This run uses the ASAP7 PDK with modified .lib files. The gates' delay, capacitance and power values were changed, so the results differ from those of the original ASAP7. The other PDK files (.lef, .gds, wire RC) are unchanged.

File: src/rtl/data_mem_arbiter.sv
// rtl/data_mem_arbiter.sv - round-robin arbiter sharing one data memory port between core and loader
// Each grant takes IDLE -> SERVE -> ACK; memory signals are driven only during SERVE.
module data_mem_arbiter #(
   parameter int AW = 8
) (
   input  logic          clk,
   input  logic          reset,
   input  logic          c_req,
   input  logic          c_we,
   input  logic [AW-1:0] c_addr,
   input  logic [7:0]    c_wdata,
   output logic          c_ack,
   output logic [7:0]    c_rdata,
   input  logic          d_req,
   input  logic          d_we,
   input  logic [AW-1:0] d_addr,
   input  logic [7:0]    d_wdata,
   output logic          d_ack,
   output logic [7:0]    d_rdata,
   output logic [AW-1:0] memAddress,
   output logic [7:0]    memDataIn,
   output logic          ReadMem,
   output logic          WriteMem,
   input  logic [7:0]    memDataOut
);

   typedef enum logic [1:0] {IDLE, SERVE, ACK} state_t;

   state_t state, state_nx;
   logic   sel, sel_nx;
   logic   last;

   // last resets to the loader so the core wins the first tie
   always_ff @(posedge clk or posedge reset) begin
      if (reset) begin
         state   <= IDLE;
         sel     <= 1'b0;
         last    <= 1'b1;
         c_rdata <= 8'h00;
         d_rdata <= 8'h00;
      end else begin
         state <= state_nx;
         sel   <= sel_nx;
         if (state == SERVE) begin
            last <= sel;
            if (ReadMem && !sel) c_rdata <= memDataOut;
            if (ReadMem && sel)  d_rdata <= memDataOut;
         end
      end
   end

   always_comb begin
      state_nx   = state;
      sel_nx     = sel;
      memAddress = '0;
      memDataIn  = 8'h00;
      ReadMem    = 1'b0;
      WriteMem   = 1'b0;
      c_ack      = 1'b0;
      d_ack      = 1'b0;
      case (state)
         IDLE: begin
            if (c_req && d_req) begin
               sel_nx   = ~last;
               state_nx = SERVE;
            end else if (c_req) begin
               sel_nx   = 1'b0;
               state_nx = SERVE;
            end else if (d_req) begin
               sel_nx   = 1'b1;
               state_nx = SERVE;
            end
         end
         SERVE: begin
            state_nx = ACK;
            if (sel) begin
               memAddress = d_addr;
               memDataIn  = d_wdata;
               WriteMem   = d_we;
               ReadMem    = ~d_we;
            end else begin
               memAddress = c_addr;
               memDataIn  = c_wdata;
               WriteMem   = c_we;
               ReadMem    = ~c_we;
            end
         end
         ACK: begin
            state_nx = IDLE;
            c_ack    = ~sel;
            d_ack    = sel;
         end
         default: state_nx = IDLE;
      endcase
   end

endmodule

File: config.mk
export PLATFORM = asap7
export DESIGN_NAME = data_mem_arbiter
export DESIGN_NICKNAME = d
export VERILOG_FILES = /design/src/rtl/data_mem_arbiter.sv
export SDC_FILE = /design/constraint.sdc
export NUM_CORES = 1
export LEC_CHECK = 0
export BC_NLDM_LIB_FILES = /design/modified/asap7sc7p5t_AO_RVT_FF_nldm_211120.lib /design/modified/asap7sc7p5t_INVBUF_RVT_FF_nldm_220122.lib /design/modified/asap7sc7p5t_OA_RVT_FF_nldm_211120.lib /design/modified/asap7sc7p5t_SIMPLE_RVT_FF_nldm_211120.lib /design/modified/asap7sc7p5t_SEQ_RVT_FF_nldm_220123.lib
export BUFFER_PORTS_ARGS = -buffer_cell BUFx2_ASAP7_75t_R
export CORE_MARGIN = 1.5
export CORE_UTILIZATION = 39
export CORNER = BC
export DETAILED_ROUTE_END_ITERATION = 10
export PLACE_DENSITY = 0.73
export SLEW_MARGIN = 20
export SYNTH_ARGS = -nofsm -noshare
export SYNTH_HDL_FRONTEND = slang
export SYNTH_SLANG_ARGS = --single-unit
File: constraint.sdc
# times in ps, capacitances in fF
create_clock -name clk -period 180 [get_ports clk]
set_clock_uncertainty 5 [all_clocks]
set_input_delay 36 -clock clk [delete_from_list [all_inputs] [get_ports clk]]
set_output_delay 36 -clock clk [all_outputs]
set_load 0.5 [all_outputs]
File: asap7_excerpts/config.mk
# Some lines of asap7/config.mk
# A value set with ?= is a default, which the design's own settings replace.
export DONT_USE_CELLS          = *x1p*_ASAP7* *xp*_ASAP7*
export DONT_USE_CELLS          += SDF* ICG*
export IO_PLACER_H             ?= M4
export IO_PLACER_V             ?= M5
export MIN_ROUTING_LAYER       ?= M2
export MIN_CLK_ROUTING_LAYER   ?= M4
export MAX_ROUTING_LAYER       ?= M7
File: asap7_excerpts/tech.lef
# Some lines of asap7/lef/asap7_tech_1x_201209.lef
LAYER M2
  TYPE ROUTING ;
  DIRECTION HORIZONTAL ;
  WIDTH 0.018 ;
  PITCH 0.045 0.036 ;
END M2
LAYER M3
  TYPE ROUTING ;
  DIRECTION VERTICAL ;
  PITCH 0.036 ;
  WIDTH 0.018 ;
END M3
LAYER M4
  TYPE ROUTING ;
  DIRECTION HORIZONTAL ;
  PITCH 0.048 ;
  WIDTH 0.024 ;
END M4
LAYER M5
  TYPE ROUTING ;
  DIRECTION VERTICAL ;
  PITCH 0.048 ;
  WIDTH 0.024 ;
END M5
LAYER M6
  TYPE ROUTING ;
  DIRECTION HORIZONTAL ;
  PITCH 0.064 ;
  WIDTH 0.032 ;
END M6
LAYER M7
  TYPE ROUTING ;
  DIRECTION VERTICAL ;
  PITCH 0.064 ;
  WIDTH 0.032 ;
  TYPE ROUTING ;
  DIRECTION VERTICAL ;
END M7
# Some lines of asap7/lef/asap7sc7p5t_28_R_1x_220121a.lef
SITE asap7sc7p5t
  CLASS CORE ;
  SIZE 0.054 BY 0.270 ;
END asap7sc7p5t
File: asap7_excerpts/setRC.tcl
# Some lines of asap7/setRC.tcl
# Resistance in kohm and capacitance in fF, per um of wire. Final timing uses extracted values instead.
set_layer_rc -layer M2 -resistance 4.62311E-02 -capacitance 1.84542E-01
set_layer_rc -layer M3 -resistance 3.63251E-02 -capacitance 1.53955E-01
set_layer_rc -layer M4 -resistance 2.03083E-02 -capacitance 1.89434E-01
set_layer_rc -layer M5 -resistance 1.93005E-02 -capacitance 1.71593E-01
set_layer_rc -layer M6 -resistance 1.18619E-02 -capacitance 1.76146E-01
set_layer_rc -layer M7 -resistance 1.25311E-02 -capacitance 1.47030E-01
set_wire_rc -signal -resistance 3.23151E-02 -capacitance 1.73323E-01
set_wire_rc -clock -resistance 5.13971E-02 -capacitance 1.44549E-01
File: asap7_excerpts/modified/cells.lib
/* Modified .lib (not the original ASAP7 values) */
/* Excerpt of the modified library that the flow read. Cells: for some kinds of gate, the type with
   the most instances after synthesis of run 1. It also covers part of the worst setup path after
   layout of run 1. Some of that path's arcs have their delay table, with only the index points near
   the path's slews and loads. Where several tables fit an arc's edges, the slowest sets its delay;
   tables that set no delay on this path are left out. The other tables are samples, cut to their
   first index points. Units and nominal conditions, the same in each file, are given once. Other
   cells, attributes and tables are omitted. */
/* /design/modified/asap7sc7p5t_AO_RVT_FF_nldm_211120.lib (modified) */
library (asap7sc7p5t_AO_RVT_FF_nldm_211120) {
  delay_model : table_lookup;
  capacitive_load_unit (1,ff);
  leakage_power_unit : "1pW";
  time_unit : "1ps";
  voltage_unit : "1V";
  nom_voltage : 0.77;
  lu_table_template (delay_template_7x7_x1) {
    variable_1 : input_net_transition;
    variable_2 : total_output_net_capacitance;
  }
  cell (AO21x1_ASAP7_75t_R) {
    area : 0.08748;
    leakage_power () {
      value : 161.57;
    }
    pin (Y) {
      direction : output;
      function : "(A1 * A2) + (B)";
      timing () {
        related_pin : "B";
        timing_sense : positive_unate;
        timing_type : combinational;
        when : "(!A1 * A2)";
        cell_fall (delay_template_7x7_x1) {
          index_1 ("5, 10");
          index_2 ("0.72, 1.44");
          values ( \
            "15.5853, 17.8557", \
            "16.7447, 19.0168" \
          );
        }
      }
    }
    pin (A1) {
      direction : input;
      capacitance : 0.539407;
      rise_capacitance : 0.539407;
      fall_capacitance : 0.532089;
    }
    pin (A2) {
      direction : input;
      capacitance : 0.551731;
      rise_capacitance : 0.551731;
      fall_capacitance : 0.551581;
    }
    pin (B) {
      direction : input;
      capacitance : 0.551983;
      rise_capacitance : 0.545332;
      fall_capacitance : 0.551983;
    }
  }
}
/* /design/modified/asap7sc7p5t_INVBUF_RVT_FF_nldm_220122.lib (modified) */
library (asap7sc7p5t_INVBUF_RVT_FF_nldm_211120) {
  lu_table_template (delay_template_7x7_x1) {
    variable_1 : input_net_transition;
    variable_2 : total_output_net_capacitance;
  }
  cell (BUFx2_ASAP7_75t_R) {
    area : 0.0729;
    leakage_power () {
      value : 98.2858;
    }
    pin (Y) {
      direction : output;
      function : "A";
    }
    pin (A) {
      direction : input;
      capacitance : 0.502027;
      rise_capacitance : 0.502027;
      fall_capacitance : 0.501734;
    }
  }
  cell (BUFx3_ASAP7_75t_R) {
    area : 0.08748;
    pin (Y) {
      direction : output;
      function : "A";
      timing () {
        related_pin : "A";
        timing_sense : positive_unate;
        timing_type : combinational;
        cell_fall (delay_template_7x7_x1) {
          index_1 ("20, 40, 80");
          index_2 ("1.44, 2.88");
          values ( \
            "17.5484, 19.2206", \
            "22.3152, 24.1212", \
            "29.0345, 30.9904" \
          );
        }
      }
    }
    pin (A) {
      direction : input;
      capacitance : 0.603356;
      rise_capacitance : 0.603228;
      fall_capacitance : 0.603356;
    }
  }
  cell (BUFx6f_ASAP7_75t_R) {
    area : 0.1458;
    pin (Y) {
      direction : output;
      function : "A";
      timing () {
        related_pin : "A";
        timing_sense : positive_unate;
        timing_type : combinational;
        cell_fall (delay_template_7x7_x1) {
          index_1 ("5, 10");
          index_2 ("2.88, 5.76, 11.52, 23.04");
          values ( \
            "12.1286, 13.8247, 16.675, 21.7314", \
            "13.8997, 15.5835, 18.4548, 23.501" \
          );
        }
      }
    }
    pin (A) {
      direction : input;
      capacitance : 1.15985;
      rise_capacitance : 1.15985;
      fall_capacitance : 1.15677;
    }
  }
  cell (INVx1_ASAP7_75t_R) {
    area : 0.04374;
    leakage_power () {
      value : 62.9493;
    }
    pin (Y) {
      direction : output;
      function : "!A";
      timing () {
        related_pin : "A";
        timing_sense : negative_unate;
        timing_type : combinational;
        cell_rise (delay_template_7x7_x1) {
          index_1 ("5, 10");
          index_2 ("0.72, 1.44");
          values ( \
            "8.2369, 11.3689", \
            "10.5809, 14.0359" \
          );
        }
      }
    }
    pin (A) {
      direction : input;
      capacitance : 0.512787;
      rise_capacitance : 0.512759;
      fall_capacitance : 0.512787;
    }
  }
}
/* /design/modified/asap7sc7p5t_OA_RVT_FF_nldm_211120.lib (modified) */
library (asap7sc7p5t_OA_RVT_FF_nldm_211120) {
  lu_table_template (delay_template_7x7_x1) {
    variable_1 : input_net_transition;
    variable_2 : total_output_net_capacitance;
  }
  cell (OA21x2_ASAP7_75t_R) {
    area : 0.10206;
    leakage_power () {
      value : 247.441;
    }
    pin (Y) {
      direction : output;
      function : "(A1 * B) + (A2 * B)";
      timing () {
        related_pin : "A1";
        timing_sense : positive_unate;
        timing_type : combinational;
        cell_rise (delay_template_7x7_x1) {
          index_1 ("5, 10");
          index_2 ("1.44, 2.88, 5.76");
          values ( \
            "15.6223, 18.15, 22.4796", \
            "17.0821, 19.6103, 23.9366" \
          );
        }
      }
    }
    pin (A1) {
      direction : input;
      capacitance : 0.482318;
      rise_capacitance : 0.475894;
      fall_capacitance : 0.482318;
    }
    pin (A2) {
      direction : input;
      capacitance : 0.505822;
      rise_capacitance : 0.505822;
      fall_capacitance : 0.505768;
    }
    pin (B) {
      direction : input;
      capacitance : 0.49633;
      rise_capacitance : 0.49633;
      fall_capacitance : 0.490817;
    }
  }
}
/* /design/modified/asap7sc7p5t_SIMPLE_RVT_FF_nldm_211120.lib (modified) */
library (asap7sc7p5t_SIMPLE_RVT_FF_nldm_250407) {
  lu_table_template (delay_template_7x7) {
    variable_1 : input_net_transition;
    variable_2 : total_output_net_capacitance;
  }
  power_lut_template (power_template_7x7) {
    variable_1 : input_transition_time;
    variable_2 : total_output_net_capacitance;
  }
  cell (AND2x2_ASAP7_75t_R) {
    area : 0.08748;
    cell_leakage_power : 136.17;
    leakage_power () {
      value : 136.17;
    }
    pin (Y) {
      direction : output;
      function : "(A * B)";
      timing () {
        related_pin : "A";
        timing_sense : positive_unate;
        timing_type : combinational;
        cell_fall (delay_template_7x7) {
          index_1 ("5, 10");
          index_2 ("1.44, 2.88, 5.76");
          values ( \
            "20.8523, 24.0336, 29.4412", \
            "23.2506, 26.432, 31.8461" \
          );
        }
      }
      timing () {
        related_pin : "B";
        timing_sense : positive_unate;
        timing_type : combinational;
        cell_fall (delay_template_7x7) {
          index_1 ("5, 10, 20");
          index_2 ("1.44, 2.88");
          values ( \
            "19.6405, 22.8034", \
            "21.9558, 25.119", \
            "26.4651, 29.6068" \
          );
        }
      }
      internal_power () {
        related_pin : "B";
        rise_power (power_template_7x7) {
          index_1 ("5, 10");
          index_2 ("1.44, 2.88, 5.76");
          values ( \
            "0.843112, 0.871267, 0.898366", \
            "0.830363, 0.854973, 0.884814" \
          );
        }
      }
    }
    pin (A) {
      direction : input;
      capacitance : 0.548561;
      rise_capacitance : 0.548561;
      fall_capacitance : 0.537609;
    }
    pin (B) {
      direction : input;
      capacitance : 0.559701;
      rise_capacitance : 0.558855;
      fall_capacitance : 0.559701;
    }
  }
  cell (NAND2x1_ASAP7_75t_R) {
    area : 0.08748;
    cell_leakage_power : 103.692;
    leakage_power () {
      value : 103.692;
    }
    pin (Y) {
      direction : output;
      function : "(!A) + (!B)";
      timing () {
        related_pin : "A";
        timing_sense : negative_unate;
        timing_type : combinational;
        cell_rise (delay_template_7x7) {
          index_1 ("5, 10, 20");
          index_2 ("0.72, 1.44, 2.88");
          values ( \
            "8.14269, 10.2451, 14.3318", \
            "9.86368, 11.9786, 16.0931", \
            "12.909, 15.4254, 19.7022" \
          );
        }
      }
    }
    pin (A) {
      direction : input;
      capacitance : 0.809235;
      rise_capacitance : 0.809235;
      fall_capacitance : 0.783983;
    }
    pin (B) {
      direction : input;
      capacitance : 0.810412;
      rise_capacitance : 0.809205;
      fall_capacitance : 0.810412;
    }
  }
  cell (NOR3x1_ASAP7_75t_R) {
    area : 0.16038;
    cell_leakage_power : 87.7609;
    leakage_power () {
      value : 87.7609;
    }
    pin (Y) {
      direction : output;
      function : "(!A * !B * !C)";
      timing () {
        related_pin : "A";
        timing_sense : negative_unate;
        timing_type : combinational;
        cell_rise (delay_template_7x7) {
          index_1 ("5, 10");
          index_2 ("0.72, 1.44, 2.88");
          values ( \
            "7.72794, 10.1056, 14.6766", \
            "9.29747, 11.707, 16.2908" \
          );
        }
      }
    }
    pin (A) {
      direction : input;
      capacitance : 1.43523;
      rise_capacitance : 1.43523;
      fall_capacitance : 1.43052;
    }
    pin (B) {
      direction : input;
      capacitance : 1.39649;
      rise_capacitance : 1.34722;
      fall_capacitance : 1.39649;
    }
    pin (C) {
      direction : input;
      capacitance : 1.3572;
      rise_capacitance : 1.30257;
      fall_capacitance : 1.3572;
    }
  }
  cell (OR5x1_ASAP7_75t_R) {
    area : 0.11664;
    cell_leakage_power : 79.8624;
    leakage_power () {
      value : 79.8624;
    }
    pin (Y) {
      direction : output;
      function : "(A) + (B) + (C) + (D) + (E)";
      timing () {
        related_pin : "A";
        timing_sense : positive_unate;
        timing_type : combinational;
        cell_rise (delay_template_7x7) {
          index_1 ("5, 10");
          index_2 ("0.72, 1.44, 2.88");
          values ( \
            "14.0355, 16.5431, 21.0938", \
            "15.814, 18.3213, 22.8829" \
          );
        }
      }
      internal_power () {
        related_pin : "E";
        rise_power (power_template_7x7) {
          index_1 ("5, 10, 20");
          index_2 ("0.72, 1.44, 2.88");
          values ( \
            "0.359632, 0.369708, 0.380738", \
            "0.360724, 0.370208, 0.381608", \
            "0.356808, 0.36382, 0.374056" \
          );
        }
      }
    }
    pin (A) {
      direction : input;
      capacitance : 0.56734;
      rise_capacitance : 0.56734;
      fall_capacitance : 0.565436;
    }
    pin (B) {
      direction : input;
      capacitance : 0.522478;
      rise_capacitance : 0.511084;
      fall_capacitance : 0.522478;
    }
    pin (C) {
      direction : input;
      capacitance : 0.520474;
      rise_capacitance : 0.508527;
      fall_capacitance : 0.520474;
    }
    pin (D) {
      direction : input;
      capacitance : 0.52088;
      rise_capacitance : 0.508005;
      fall_capacitance : 0.52088;
    }
    pin (E) {
      direction : input;
      capacitance : 0.561649;
      rise_capacitance : 0.547954;
      fall_capacitance : 0.561649;
    }
  }
  cell (TIEHIx1_ASAP7_75t_R) {
    area : 0.04374;
    cell_leakage_power : 1.21943;
    leakage_power () {
      value : 1.21943;
    }
    pin (H) {
      direction : output;
      function : "1";
    }
  }
}
/* /design/modified/asap7sc7p5t_SEQ_RVT_FF_nldm_220123.lib (modified) */
library (asap7sc7p5t_SEQ_RVT_FF_nldm_220123) {
  lu_table_template (delay_template_7x7) {
    variable_1 : input_net_transition;
    variable_2 : total_output_net_capacitance;
  }
  power_lut_template (passive_power_template_7x1) {
    variable_1 : input_transition_time;
  }
  cell (DFFASRHQNx1_ASAP7_75t_R) {
    area : 0.37908;
    leakage_power () {
      value : 314.607;
    }
    pin (QN) {
      direction : output;
      function : "IQN";
      timing () {
        related_pin : "CLK";
        timing_sense : non_unate;
        timing_type : rising_edge;
        cell_fall (delay_template_7x7) {
          index_1 ("20, 40, 80");
          index_2 ("1.44, 2.88");
          values ( \
            "53.7287, 61.3189", \
            "58.7048, 66.284", \
            "65.3147, 72.8982" \
          );
        }
      }
    }
    pin (CLK) {
      direction : input;
      capacitance : 0.39749;
      rise_capacitance : 0.39749;
      fall_capacitance : 0.397337;
      internal_power () {
        when : "(!D * !RESETN * !SETN * !QN)";
        rise_power (passive_power_template_7x1) {
          index_1 ("5, 10, 20");
          values ( \
            "0.50844, 0.501083, 0.493957" \
          );
        }
      }
    }
    pin (D) {
      direction : input;
      capacitance : 0.492509;
      rise_capacitance : 0.492509;
      fall_capacitance : 0.490204;
    }
    pin (RESETN) {
      direction : input;
      capacitance : 0.634298;
      rise_capacitance : 0.634298;
      fall_capacitance : 0.632239;
    }
    pin (SETN) {
      direction : input;
      capacitance : 0.919923;
      rise_capacitance : 0.918067;
      fall_capacitance : 0.919923;
    }
    ff (IQN,IQNN) {
      clear : "!SETN";
      clocked_on : "CLK";
      next_state : "!D";
      preset : "!RESETN";
    }
  }
}
Results with the modified .lib:
; ---- Word level (Yosys, flattened, before mapping)
; Index checks and enable logic that the tools add are counted.
[word_totals]
wordCells = 38
ff_bits = 20
out_inout_bits = 36
[op_classes]
bitwise_logic = 4
eq_ne = 3
n_mux = 17
reduce_logical = 9
[op_table]
columns = operator, count
row1 = 2-to-1 mux 8 bit, 4
row2 = 2-to-1 mux 1 bit, 9
row3 = 2-to-1 mux 2 bit, 3
row4 = AND reduction 2 bit, 3
row5 = "inequality test 4 bit, second input constant", 1
row6 = NOT 1 bit, 4
row7 = case mux 2 bit (2 select lines), 1
row8 = logical AND 1 bit, 3
row9 = nonzero test 3 bit, 1
row10 = "== test 2 x 1 -> 1 bit, second input constant", 1
row11 = "== test 2 bit, second input constant", 1
row12 = zero test 2 bit, 1
row13 = zero test 1 bit, 1

; ---- Longest topological paths before layout
; Gate-level depths: netlist of run 1.
[depth]
word_depth = 5
depth_mapped = 4

; ---- Worst setup path before layout of run 1
; No wires, ideal clock.
[synth_timing]
path_type = register to output
start = register state[0]
end = output memAddress[5]
slack_ps = -3.6
path_buffers = 1
stages_incl_launch_ff = 5
required_time_ps = 139.0
arrival_ps = 142.6
path_cell_list = DFFASRHQNx1 -> INVx3 -> AND2x4 -> BUFx12f -> AND2x2
[synth_between]
elab_chain_cells = 2
[synth_lines]
columns = element, line_no
row1 = "start, declared", 29  ; state_t state, state_nx;
row2 = "start signal, assigned", 42  ; state <= state_nx;
row3 = == test 2 x 1 -> 1 bit, 61  ; case (state)
row4 = 2-to-1 mux 8 bit, 61
row5 = "end, declared", 20  ; output logic [AW-1:0] memAddress,
; Every way passes these cells.

; ---- Worst setup path in the final report of run 1
[layout_timing]
start = register sel
end = output memAddress[3]
[layout_between]
elab_chain_cells = 2
[layout_lines]
columns = element, line_no
row1 = "start, declared", 30  ; logic sel, sel_nx;
row2 = "start signal, assigned", 43  ; sel <= sel_nx;
row3 = 2-to-1 mux 8 bit, 76  ; if (sel) begin
row4 = 2-to-1 mux 8 bit, 61
; Every way passes these cells.

; ---- Use of the excerpt's cells after synthesis of run 1
[synth_cells_by_type]
columns = cell_type, count, area_um2
row1 = AND2x2, 30, 2.624
row2 = DFFASRHQNx1, 20, 7.582
row3 = OA21x2, 18, 1.837
row4 = INVx1, 18, 0.787
row5 = AO21x1, 17, 1.487
row6 = OR5x1, 16, 1.866
row7 = BUFx2, 5, 0.364
row8 = BUFx3, 4, 0.350
row9 = BUFx6f, 2, 0.292
row10 = NOR3x1, 1, 0.160
row11 = NAND2x1, 1, 0.087
row12 = TIEHIx1, 1, 0.044
row13 = types not in the excerpt (11), 20, 2.245
row14 = all cells, 153, 19.727

; ---- Cell delays on the worst setup path of the routed design of run 1
; With extracted wires. A load is pins plus wire; the timer also models wire resistance, so a delay can differ from the table's value at that load.
[layout_path_start]
path_type = register to output
launch_clk_at_ps = 33.3
[layout_path_arcs]
columns = cell_type, pins, edge_in_out, wire_delay_in_ps, input_slew_ps, output_load_fF, arc_delay_ps
row1 = DFFASRHQNx1, CLK to QN, rise to fall, 0.0, 22.2, 1.44, 54.2
row2 = BUFx3, A to Y, fall to fall, 0.1, 22.9, 2.61, 19.5
row3 = BUFx6f, A to Y, fall to fall, 0.2, 8.6, 5.90, 14.8
row4 = AND2x2, A to Y, fall to fall, 0.5, 9.3, 0.77, 21.4
row5 = AO21x1, B to Y, fall to fall, 0.1, 7.8, 0.85, 16.6
row6 = AND2x2, B to Y, fall to fall, 0.1, 8.3, 0.65, 19.4
row7 = BUFx2, A to Y, fall to fall, 0.1, 7.7, 0.66, 13.6
[layout_path_end]
arrival_ps = 194.0
required_time_ps = 139.0
slack_ps = -55.0

Results with the modified .lib:
==> flow_metrics.env, run 1 <==
export IMPL_grt_first_pass_wirelength_um=823
export IMPL_comb_power_share_pct=66.0
export IMPL_cpMaxStageDelayCell="DFFASRHQNx1"
export IMPL_seq_power_share_pct=28.0
export IMPL_path_max_fanout=8
export IMPL_synth_common_cells="AND2x2 (30), DFFASRHQNx1 (20), INVx1 (18), OA21x2 (18), AO21x1 (17)"
export IMPL_crit_family="flip-flops"
export IMPL_first_pass_iters=2
export IMPL_cp_start_kind="register"
export IMPL_grt_pass1_vias=1770
export IMPL_setup_slack_ps=-55.0
export IMPL_drt_iter0_markers=17
export IMPL_critical_path_buf_inv_count=3
export IMPL_yosysTopAreaCell="DFFASRHQNx1"
export IMPL_synthFlopType="DFFASRHQNx1"
export IMPL_slew_viol_final=0
export IMPL_routedWlPerCell_um=1.71
export IMPL_clock_fmax_mhz=4250
export IMPL_synth_area_sq_um=19.7
export IMPL_pin_count=82
export IMPL_cts_clk_slew_worst_paths_ps=22
export IMPL_synth_seq_cells=20
export IMPL_die_h_um=10.1
export IMPL_drive_gt1_share_pct=63.4
export IMPL_violations="setup timing"
export IMPL_fin_tns_setup_ps=-1347
export IMPL_m2Wirelength_um=176
export IMPL_hp_class="input port to register"
export IMPL_wl_m3_um=248
export IMPL_post_dp_cell_area_sq_um=27.8
export IMPL_grt_max_degree=24
export IMPL_worst_pin_slew_ps=38.9
export IMPL_die_width_um=10.1
export IMPL_nNetsFinal=315
export IMPL_required_ps=139
export IMPL_hold_slack_ps=5.98
export IMPL_synthTopCellsByArea="DFFASRHQNx1 (38%), AND2x2 (13%), OR5x1 (9.5%)"
export IMPL_design_area_sq_um=30.3
export IMPL_clk_latency_ps=34
export IMPL_area_growth_syn_to_layout_pct=53.8
export IMPL_clock_sinks=20
export IMPL_clock_power_share_pct=6.0
export IMPL_end_kind="output pin"
export IMPL_die_area_sq_um=102
export IMPL_grt_usage_pct=6.44
export IMPL_post_route_period_util_pct=131
export IMPL_critPathMaxStageDelay_ps=54
export IMPL_clockBufferDepth=2
export IMPL_synth_cell_types=23
export IMPL_antenna_left=0
export IMPL_p_per_area_nw_per_um2=56900
export IMPL_leakage_nw=26.0
export IMPL_async_flop_share_pct=100
export IMPL_cts_root_buffer="BUFx2"
export IMPL_avgSynthCellArea_sq_um=0.129
export IMPL_start_util_pct=41.3
export IMPL_portBuffers=81
export IMPL_insertedDiodeCount=0
export IMPL_core_area_sq_um=47.7
export IMPL_outcome="finished with violations"
export IMPL_cts_hold_buffers=0
export IMPL_vias=1841
export IMPL_final_util_pct=63.5
export IMPL_avgViaCountPerCell=5.79
export IMPL_yosys_cell_count_top_type="AND2x2"
export IMPL_internal_power_mw=1.30
export IMPL_row_count=25
export IMPL_wl_um=544
export IMPL_ys_seq_area_share_pct=38.4
export IMPL_hold_viol=0
export IMPL_path_cells="BUFx3 -> BUFx6f -> AND2x2 -> AO21x1 -> AND2x2 -> BUFx2"
export IMPL_post_place_ws_ps=-20.2
export IMPL_numCtsBuffers=3
export IMPL_dp_hpwl_um=423
export IMPL_cpMostUsedCell="AND2x2"
export IMPL_p_sw_share_pct=24.8
export IMPL_grt_ovfl_total=0
export IMPL_crit_type="register to output pin"
export IMPL_min_period_ps=235
export IMPL_peakVddDrop_mv=11.9
export IMPL_netlist_instances=153
export IMPL_cts_tree="built"
export IMPL_rsz0062_at_grt="true"
export IMPL_netlist_area_leader_share_pct=38.4
export IMPL_dr_wl_m4_um=73
export IMPL_slew_limit_headroom_pct=87.8
export IMPL_ys_warn_count=1
export IMPL_gp_congestion=0.516
export IMPL_switchingPower_mw=0.429
export IMPL_h_tree_depth=1
export IMPL_crit_arrival_ps=194
export IMPL_drcViolationCount=0
export IMPL_cap_violations=0
export IMPL_setup_viol=36
-- through the flow --
| stage | power [mW] | cells |
|---|---|---|
| 4_1_cts | 1.69 | 318 |
| 2_1_floorplan | 1.20 | 172 |
| 6_report | 1.73 | 318 |
| 5_1_grt | 1.78 | 318 |
| 3_5_place_dp | 1.44 | 302 |
| 3_3_place_gp | 1.44 | 302 |
-- area by class of cell --
type / instances / area (sq um)
multi-input combinational: 97 / 10.3
timing repair buffer: 104 / 8.50
tap: 50 / 1.46
inverter: 23 / 1.22
clock buffer: 4 / 0.394
tie: 20 / 0.875
sequential: 20 / 7.58
fill: 276 / 17.4
-- flip-flops by register name, summed over array words and instances, names as in the netlist --
register	flops
c_rdata	8
last	1
state	2
sel	1
d_rdata	8
-- final timing paths --
check	depth (start not counted)	endpoint	startpoint	slack [ps]
max	6	memAddress[3]	sel	-55
max reg2reg	6	d_rdata[5]	sel	-27
max in group asynchronous	3	last	reset	129
min reg2reg	2	last	last	48
min	2	sel	d_req	6
min in group asynchronous	3	d_rdata[1]	reset	11
-- cells in the final DEF, fill, tap and decap left out --
cell type and count:
NAND2x1 1, OA21x2 18, OR5x1 16, INVx1 18
OA211x2 2, BUFx2 72, AND2x4 15, NOR3x1 1
BUFx6f 7, AND3x1 3, NOR2x1 1, AOI21x1 1
AND2x2 20, INVx2 1, BUFx3 28, AO21x1 17
INVx8 1, AND4x2 2, TIEHIx1 20, INVx3 2
INVx4 1, DFFASRHQNx1 20, BUFx8 1
-- logic make-up after synthesis --
family	share of synthesized area, %
AOI/OAI and AO/OA	18.6
other	0.222
buffers and inverters	12.8
and+or+nand+nor	29.9
DFF	38.4
-- power groups by stage --
stage / Clock (mW) / Sequential, mW / Combinational (mW)
2_1_floorplan: 0 / 0.500 / 0.702
3_3_place_gp: 0 / 0.493 / 0.946
3_5_place_dp: 0 / 0.494 / 0.951
4_1_cts: 0.105 / 0.483 / 1.11
5_1_grt: 0.110 / 0.488 / 1.18
6_report: 0.104 / 0.483 / 1.14
-- routing by layer --
metal	vias to the layer above	global-route usage (%)	share of wire, %
M2	931	12.0	32
M4	47	3.38	13
M6	0	0	0
M3	135	12.7	46
M5	0	3.46	8.5
M1	728	-	-
M7	-	0	0
-- timing repair --
| action | 4_1_cts | 5_1_grt |
|---|---|---|
| gates cloned | 2 | 0 |
| resized for setup | 20 | 17 |
| pin swaps | 7 | 7 |
| setup buffers | 11 | 1 |
| endpoints found under the setup margin | 36 | 36 |
Power figures use the tool's default switching activity.
==> run 2, diff against run 1 <==
- PLACE_DENSITY: 0.73 -> 0.7
- clock period: 180 -> 220 ps (I/O delays scaled with it)
Results with the modified .lib:
==> flow_metrics.env, run 2 (synthesis gave the netlist of run 1 again) <==
export IMPL_cp_start_kind="register"
export IMPL_cpMaxStageDelayCell="DFFASRHQNx1"
export IMPL_rsz0062_at_grt="true"
export IMPL_clk_latency_ps=34
export IMPL_path_cells="BUFx3 -> BUFx6f -> AND2x4 -> AO21x1 -> AND2x2 -> BUFx3"
export IMPL_clock_fmax_mhz=4080
export IMPL_slew_limit_headroom_pct=71.1
export IMPL_drcViolationCount=0
export IMPL_holdPathStages=2
export IMPL_critical_path_buf_inv_count=3
export IMPL_grt_ovfl_total=0
export IMPL_grt_pass1_vias=1776
export IMPL_grt_usage_pct=6.67
export IMPL_worst_pin_slew_ps=92.5
export IMPL_setup_viol=20
export IMPL_grt_first_pass_wirelength_um=850
export IMPL_insertedDiodeCount=0
export IMPL_gp_congestion=0.524
export IMPL_crit_arrival_ps=196
export IMPL_drive_gt1_share_pct=62.5
export IMPL_portBuffers=81
export IMPL_final_common_cell="BUFx2"
export IMPL_critPathMaxStageDelay_ps=53
export IMPL_first_pass_iters=2
export IMPL_violations="setup timing"
export IMPL_die_area_sq_um=102
export IMPL_post_route_period_util_pct=112
export IMPL_pin_count=82
export IMPL_p_per_area_nw_per_um2=46000
export IMPL_clockBufferDepth=2
export IMPL_crit_type="register to output pin"
export IMPL_required_ps=171
export IMPL_cts_tree="built"
export IMPL_clock_sinks=20
export IMPL_end_kind="output pin"
export IMPL_cap_violations=0
export IMPL_hold_viol=0
export IMPL_peakVddDrop_mv=8.22
export IMPL_final_util_pct=62.7
export IMPL_wl_um=553
export IMPL_cts_root_buffer="BUFx2"
export IMPL_reg2reg_depth=5
export IMPL_grt_max_degree=27
export IMPL_setup_slack_ps=-25.3
export IMPL_core_area_sq_um=47.7
export IMPL_layout_common_cells="BUFx2 (66), BUFx3 (28), AND2x4 (22)"
export IMPL_slew_viol_final=0
export IMPL_hp_class="input port to register"
export IMPL_nNetsFinal=306
export IMPL_antenna_left=0
export IMPL_drt_iter0_markers=30
export IMPL_outcome="finished with violations"
export IMPL_post_place_ws_ps=9.67
export IMPL_leakage_nw=26.4
export IMPL_largestRegisters="c_rdata x8, d_rdata x8, state x2"
export IMPL_die_h_um=10.1
export IMPL_cts_clk_slew_worst_paths_ps=21
export IMPL_avgViaCountPerCell=5.77
export IMPL_h_tree_depth=1
export IMPL_row_count=25
export IMPL_min_period_ps=245
export IMPL_crit_family="flip-flops"
export IMPL_start_util_pct=41.3
export IMPL_fill_cells=278
export IMPL_die_width_um=10.1
export IMPL_cpMostUsedCell="BUFx3"
export IMPL_routedWlPerCell_um=1.79
export IMPL_vias=1784
export IMPL_path_depth=6
export IMPL_numCtsBuffers=3
export IMPL_area_growth_syn_to_layout_pct=51.7
export IMPL_dp_hpwl_um=433
export IMPL_path_max_fanout=8
export IMPL_cts_hold_buffers=0
-- run 2: cell types whose count changed in the layout (fill, tap and decap cells not counted), sizes merged --
cell	previous run	this run
AND2	35	36
BUF	108	98
-- run 2: worst paths after layout --
kind | slack, ps | end | from
min in group asynchronous | 17 | d_rdata[4] | reset
setup reg to reg | 17 | c_rdata[4] | sel
max in group asynchronous | 134 | c_rdata[3] | reset
setup / recovery | -25 | memAddress[4] | sel
hold / removal | 15 | sel | d_req
hold reg to reg | 51 | last | last
-- run 2: power breakdown --
| group | switching (mW) | internal (mW) |
|---|---|---|
| clock | 0.0356 | 0.0489 |
| combinational | 0.292 | 0.601 |
| sequential | 0.0243 | 0.374 |
-- run 2: routing by layer --
| metal | part of all wire (%) | global-route usage (%) | up-vias | wire length (um) |
|---|---|---|---|---|
| M1 | - | - | 711 | - |
| M2 | 33 | 12.9 | 884 | 180 |
| M3 | 45 | 12.8 | 146 | 251 |
| M4 | 13 | 3.51 | 43 | 73 |
| M5 | 8.7 | 3.59 | 0 | 48 |
| M6 | 0 | 0 | 0 | 0 |
| M7 | 0 | 0 | - | 0 |
-- run 2: final cells by class --
type / count / area [sq um] / share of cell area, %
inverter: 23 / 1.20 / 3.99
multi-input combinational: 98 / 10.9 / 36.6
sequential: 20 / 7.58 / 25.3
timing repair buffer: 94 / 7.48 / 25.0
tap: 50 / 1.46 / 4.87
tie: 20 / 0.875 / 2.92
clock buffer: 4 / 0.394 / 1.32
-- run 2: what timing repair did --
item / in CTS / in global routing
pin swaps: 17 / 4
gates cloned: 4 / 0
setup buffers: 5 / 0
endpoints found under the hold margin: 0 / 0
gates resized for setup: 41 / 5
setup endpoints to repair: 20 / 20
-- run 2: worst reg2reg max path: cells and delay by family (launching register included) --
kind            cells  stage delay (ps)
simple gates        1               52
buf+inv             3               58
compound gates      1               21
flops               1               53
-- run 2: per-stage QoR --
step	instances	setup TNS [ps]	area, sq um	total power [mW]	hold slack (ps)
final	309	-376	29.9	1.38	15.2
after global routing	309	-529	29.9	1.42	13.7
after CTS	309	-367	29.7	1.37	14.9
after detailed placement	296	0	27.1	1.14	47.8
after global placement	296	0	27.1	1.14	48.6
after floorplan	172	0	20.6	0.980	40.1
==> run 3, diff against run 2 <==
- HOLD_SLACK_MARGIN: not set -> 5.0
- PLACE_DENSITY: 0.7 -> not set
- PLACE_DENSITY_LB_ADDON: not set -> 0.05
Results with the modified .lib:
==> flow_metrics.env, run 3 (synthesis gave the netlist of run 1 again) <==
export IMPL_min_period_ps=237
export IMPL_routedWlPerCell_um=1.73
export IMPL_first_pass_iters=2
export IMPL_violations="setup timing"
export IMPL_cp_start_kind="register"
export IMPL_cts_root_buffer="BUFx2"
export IMPL_peakVddDrop_mv=7.83
export IMPL_seq_power_share_pct=30.2
export IMPL_required_ps=171
export IMPL_largestRegisters="c_rdata x8, d_rdata x8, state x2"
export IMPL_dp_hpwl_um=425
export IMPL_layout_common_cells="BUFx2 (82), AND2x2 (30), DFFASRHQNx1 (20), TIEHIx1 (20)"
export IMPL_vias=1823
export IMPL_cts_tree="built"
export IMPL_post_route_period_util_pct=108
export IMPL_clock_sinks=20
export IMPL_grt_usage_pct=6.31
export IMPL_hp_class="input port to register"
export IMPL_total_power_mw=1.31
export IMPL_slew_viol_final=0
export IMPL_register_area_sq_um=7.58
export IMPL_grt_first_pass_wirelength_um=810
export IMPL_routed_top_layer="M5"
export IMPL_reg2reg_from="sel"
export IMPL_setup_viol=20
export IMPL_setup_slack_ps=-17.4
export IMPL_final_common_cell="BUFx2"
export IMPL_post_place_ws_ps=14.3
export IMPL_area_growth_syn_to_layout_pct=46.7
export IMPL_worst_pin_slew_ps=117
export IMPL_clock_power_share_pct=4.4
export IMPL_avgViaCountPerCell=5.88
export IMPL_crit_end="memDataIn[4]"
export IMPL_start_util_pct=41.3
export IMPL_grt_max_degree=24
export IMPL_die_h_um=10.1
export IMPL_grt_pass1_vias=1667
export IMPL_p_per_area_nw_per_um2=45300
export IMPL_antenna_left=0
export IMPL_clockBufferDepth=2
export IMPL_wl_um=537
export IMPL_die_area_sq_um=102
export IMPL_m2Wirelength_um=199
export IMPL_cts_hold_buffers=0
export IMPL_path_max_fanout=10
export IMPL_slew_limit_headroom_pct=63.6
export IMPL_reg2reg_depth=4
export IMPL_clock_fmax_mhz=4210
export IMPL_fill_cells=301
export IMPL_insertedDiodeCount=0
export IMPL_r2r_setup_slack_ps=24
export IMPL_wl_m3_um=218
export IMPL_hp_start="d_req"
export IMPL_cts_clk_slew_worst_paths_ps=22
export IMPL_reg2reg_to="d_rdata[0]"
export IMPL_drive_gt1_share_pct=62.3
export IMPL_row_count=25
export IMPL_startpoint="sel"
export IMPL_cap_violations=0
export IMPL_crit_arrival_ps=188
export IMPL_h_tree_depth=1
export IMPL_outcome="finished with violations"
export IMPL_gp_congestion=0.536
export IMPL_hold_viol=0
export IMPL_switchingPower_mw=0.333
export IMPL_die_width_um=10.1
export IMPL_rsz0062_at_grt="true"
export IMPL_portBuffers=81
export IMPL_post_dp_cell_area_sq_um=27.3
export IMPL_drcViolationCount=0
export IMPL_leakage_nw=23.9
export IMPL_clk_latency_ps=33
export IMPL_pin_count=82
export IMPL_multi_input_area_sq_um=9.90
export IMPL_internal_power_mw=0.978
export IMPL_grt_ovfl_total=0
export IMPL_comb_power_share_pct=65.5
export IMPL_p_sw_share_pct=25.4
export IMPL_design_area_sq_um=28.9
export IMPL_crit_type="register to output pin"
export IMPL_nNetsFinal=308
export IMPL_dr_wl_m4_um=65
export IMPL_core_area_sq_um=47.7
export IMPL_end_kind="output pin"
export IMPL_numCtsBuffers=3
export IMPL_drt_iter0_markers=37
[run 3: cell count changes in the layout (fill, tap and decap cells not counted), sizes merged]
cell / delta
BUF: +1
[run 3: per-layer routing]
layer | global-route usage [%] | up-vias
M1 | - | 714
M2 | 14.5 | 906
M3 | 10.9 | 148
M4 | 2.50 | 55
M5 | 3.17 | 0
M6 | 0 | 0
M7 | 0 | -
[run 3: power groups by stage]
stage	Clock [mW]	Combinational [mW]	Sequential [mW]
after global placement	0	0.744	0.406
after floorplan	0	0.571	0.409
final	0.0571	0.859	0.396
after CTS	0.0585	0.831	0.396
after detailed placement	0	0.745	0.406
after global routing	0.0616	0.895	0.398
[run 3: repair_timing]
action                     4_1_cts  5_1_grt
gates resized for setup          7        6
pin swaps                        0        2
setup buffers                    7        1
cloned                           2        0
setup endpoints to repair       20       20
[run 3: worst min-delay path by stage]
stage	endpoint	slack (ps)	cells past startpoint
2_1_floorplan	sel	40	1
3_3_place_gp	last	50	2
3_5_place_dp	last	49	2
4_1_cts	sel	15	2
5_1_grt	sel	14	2
6_report	sel	15	2
[run 3: final cells by class]
class / instances / share of cell area (%)
flip-flops and latches: 20 / 26.2
multi-input cells: 98 / 34.2
tie cells: 20 / 3.02
inverters: 23 / 4.13
clock buffers: 3 / 0.756
repair buffers: 96 / 26.6
well taps: 50 / 5.04
[run 3: metrics by stage]
step	TNS [ps]	std cells	hold slack, ps	utilization, %
after floorplan	0	172	40.1	-
after global placement	0	297	50.3	57.1
after detailed placement	0	297	49.3	57.1
after CTS	-274	309	15.2	59.8
after global routing	-393	310	14.1	60.6
final	-285	310	15.0	60.6
[run 3: critical path, stage by stage (launching register included)]
cell,delay (ps)
DFFASRHQNx1,59
BUFx6f,22
AND2x2,23
AO21x1,17
AND2x4,19
BUFx2,13
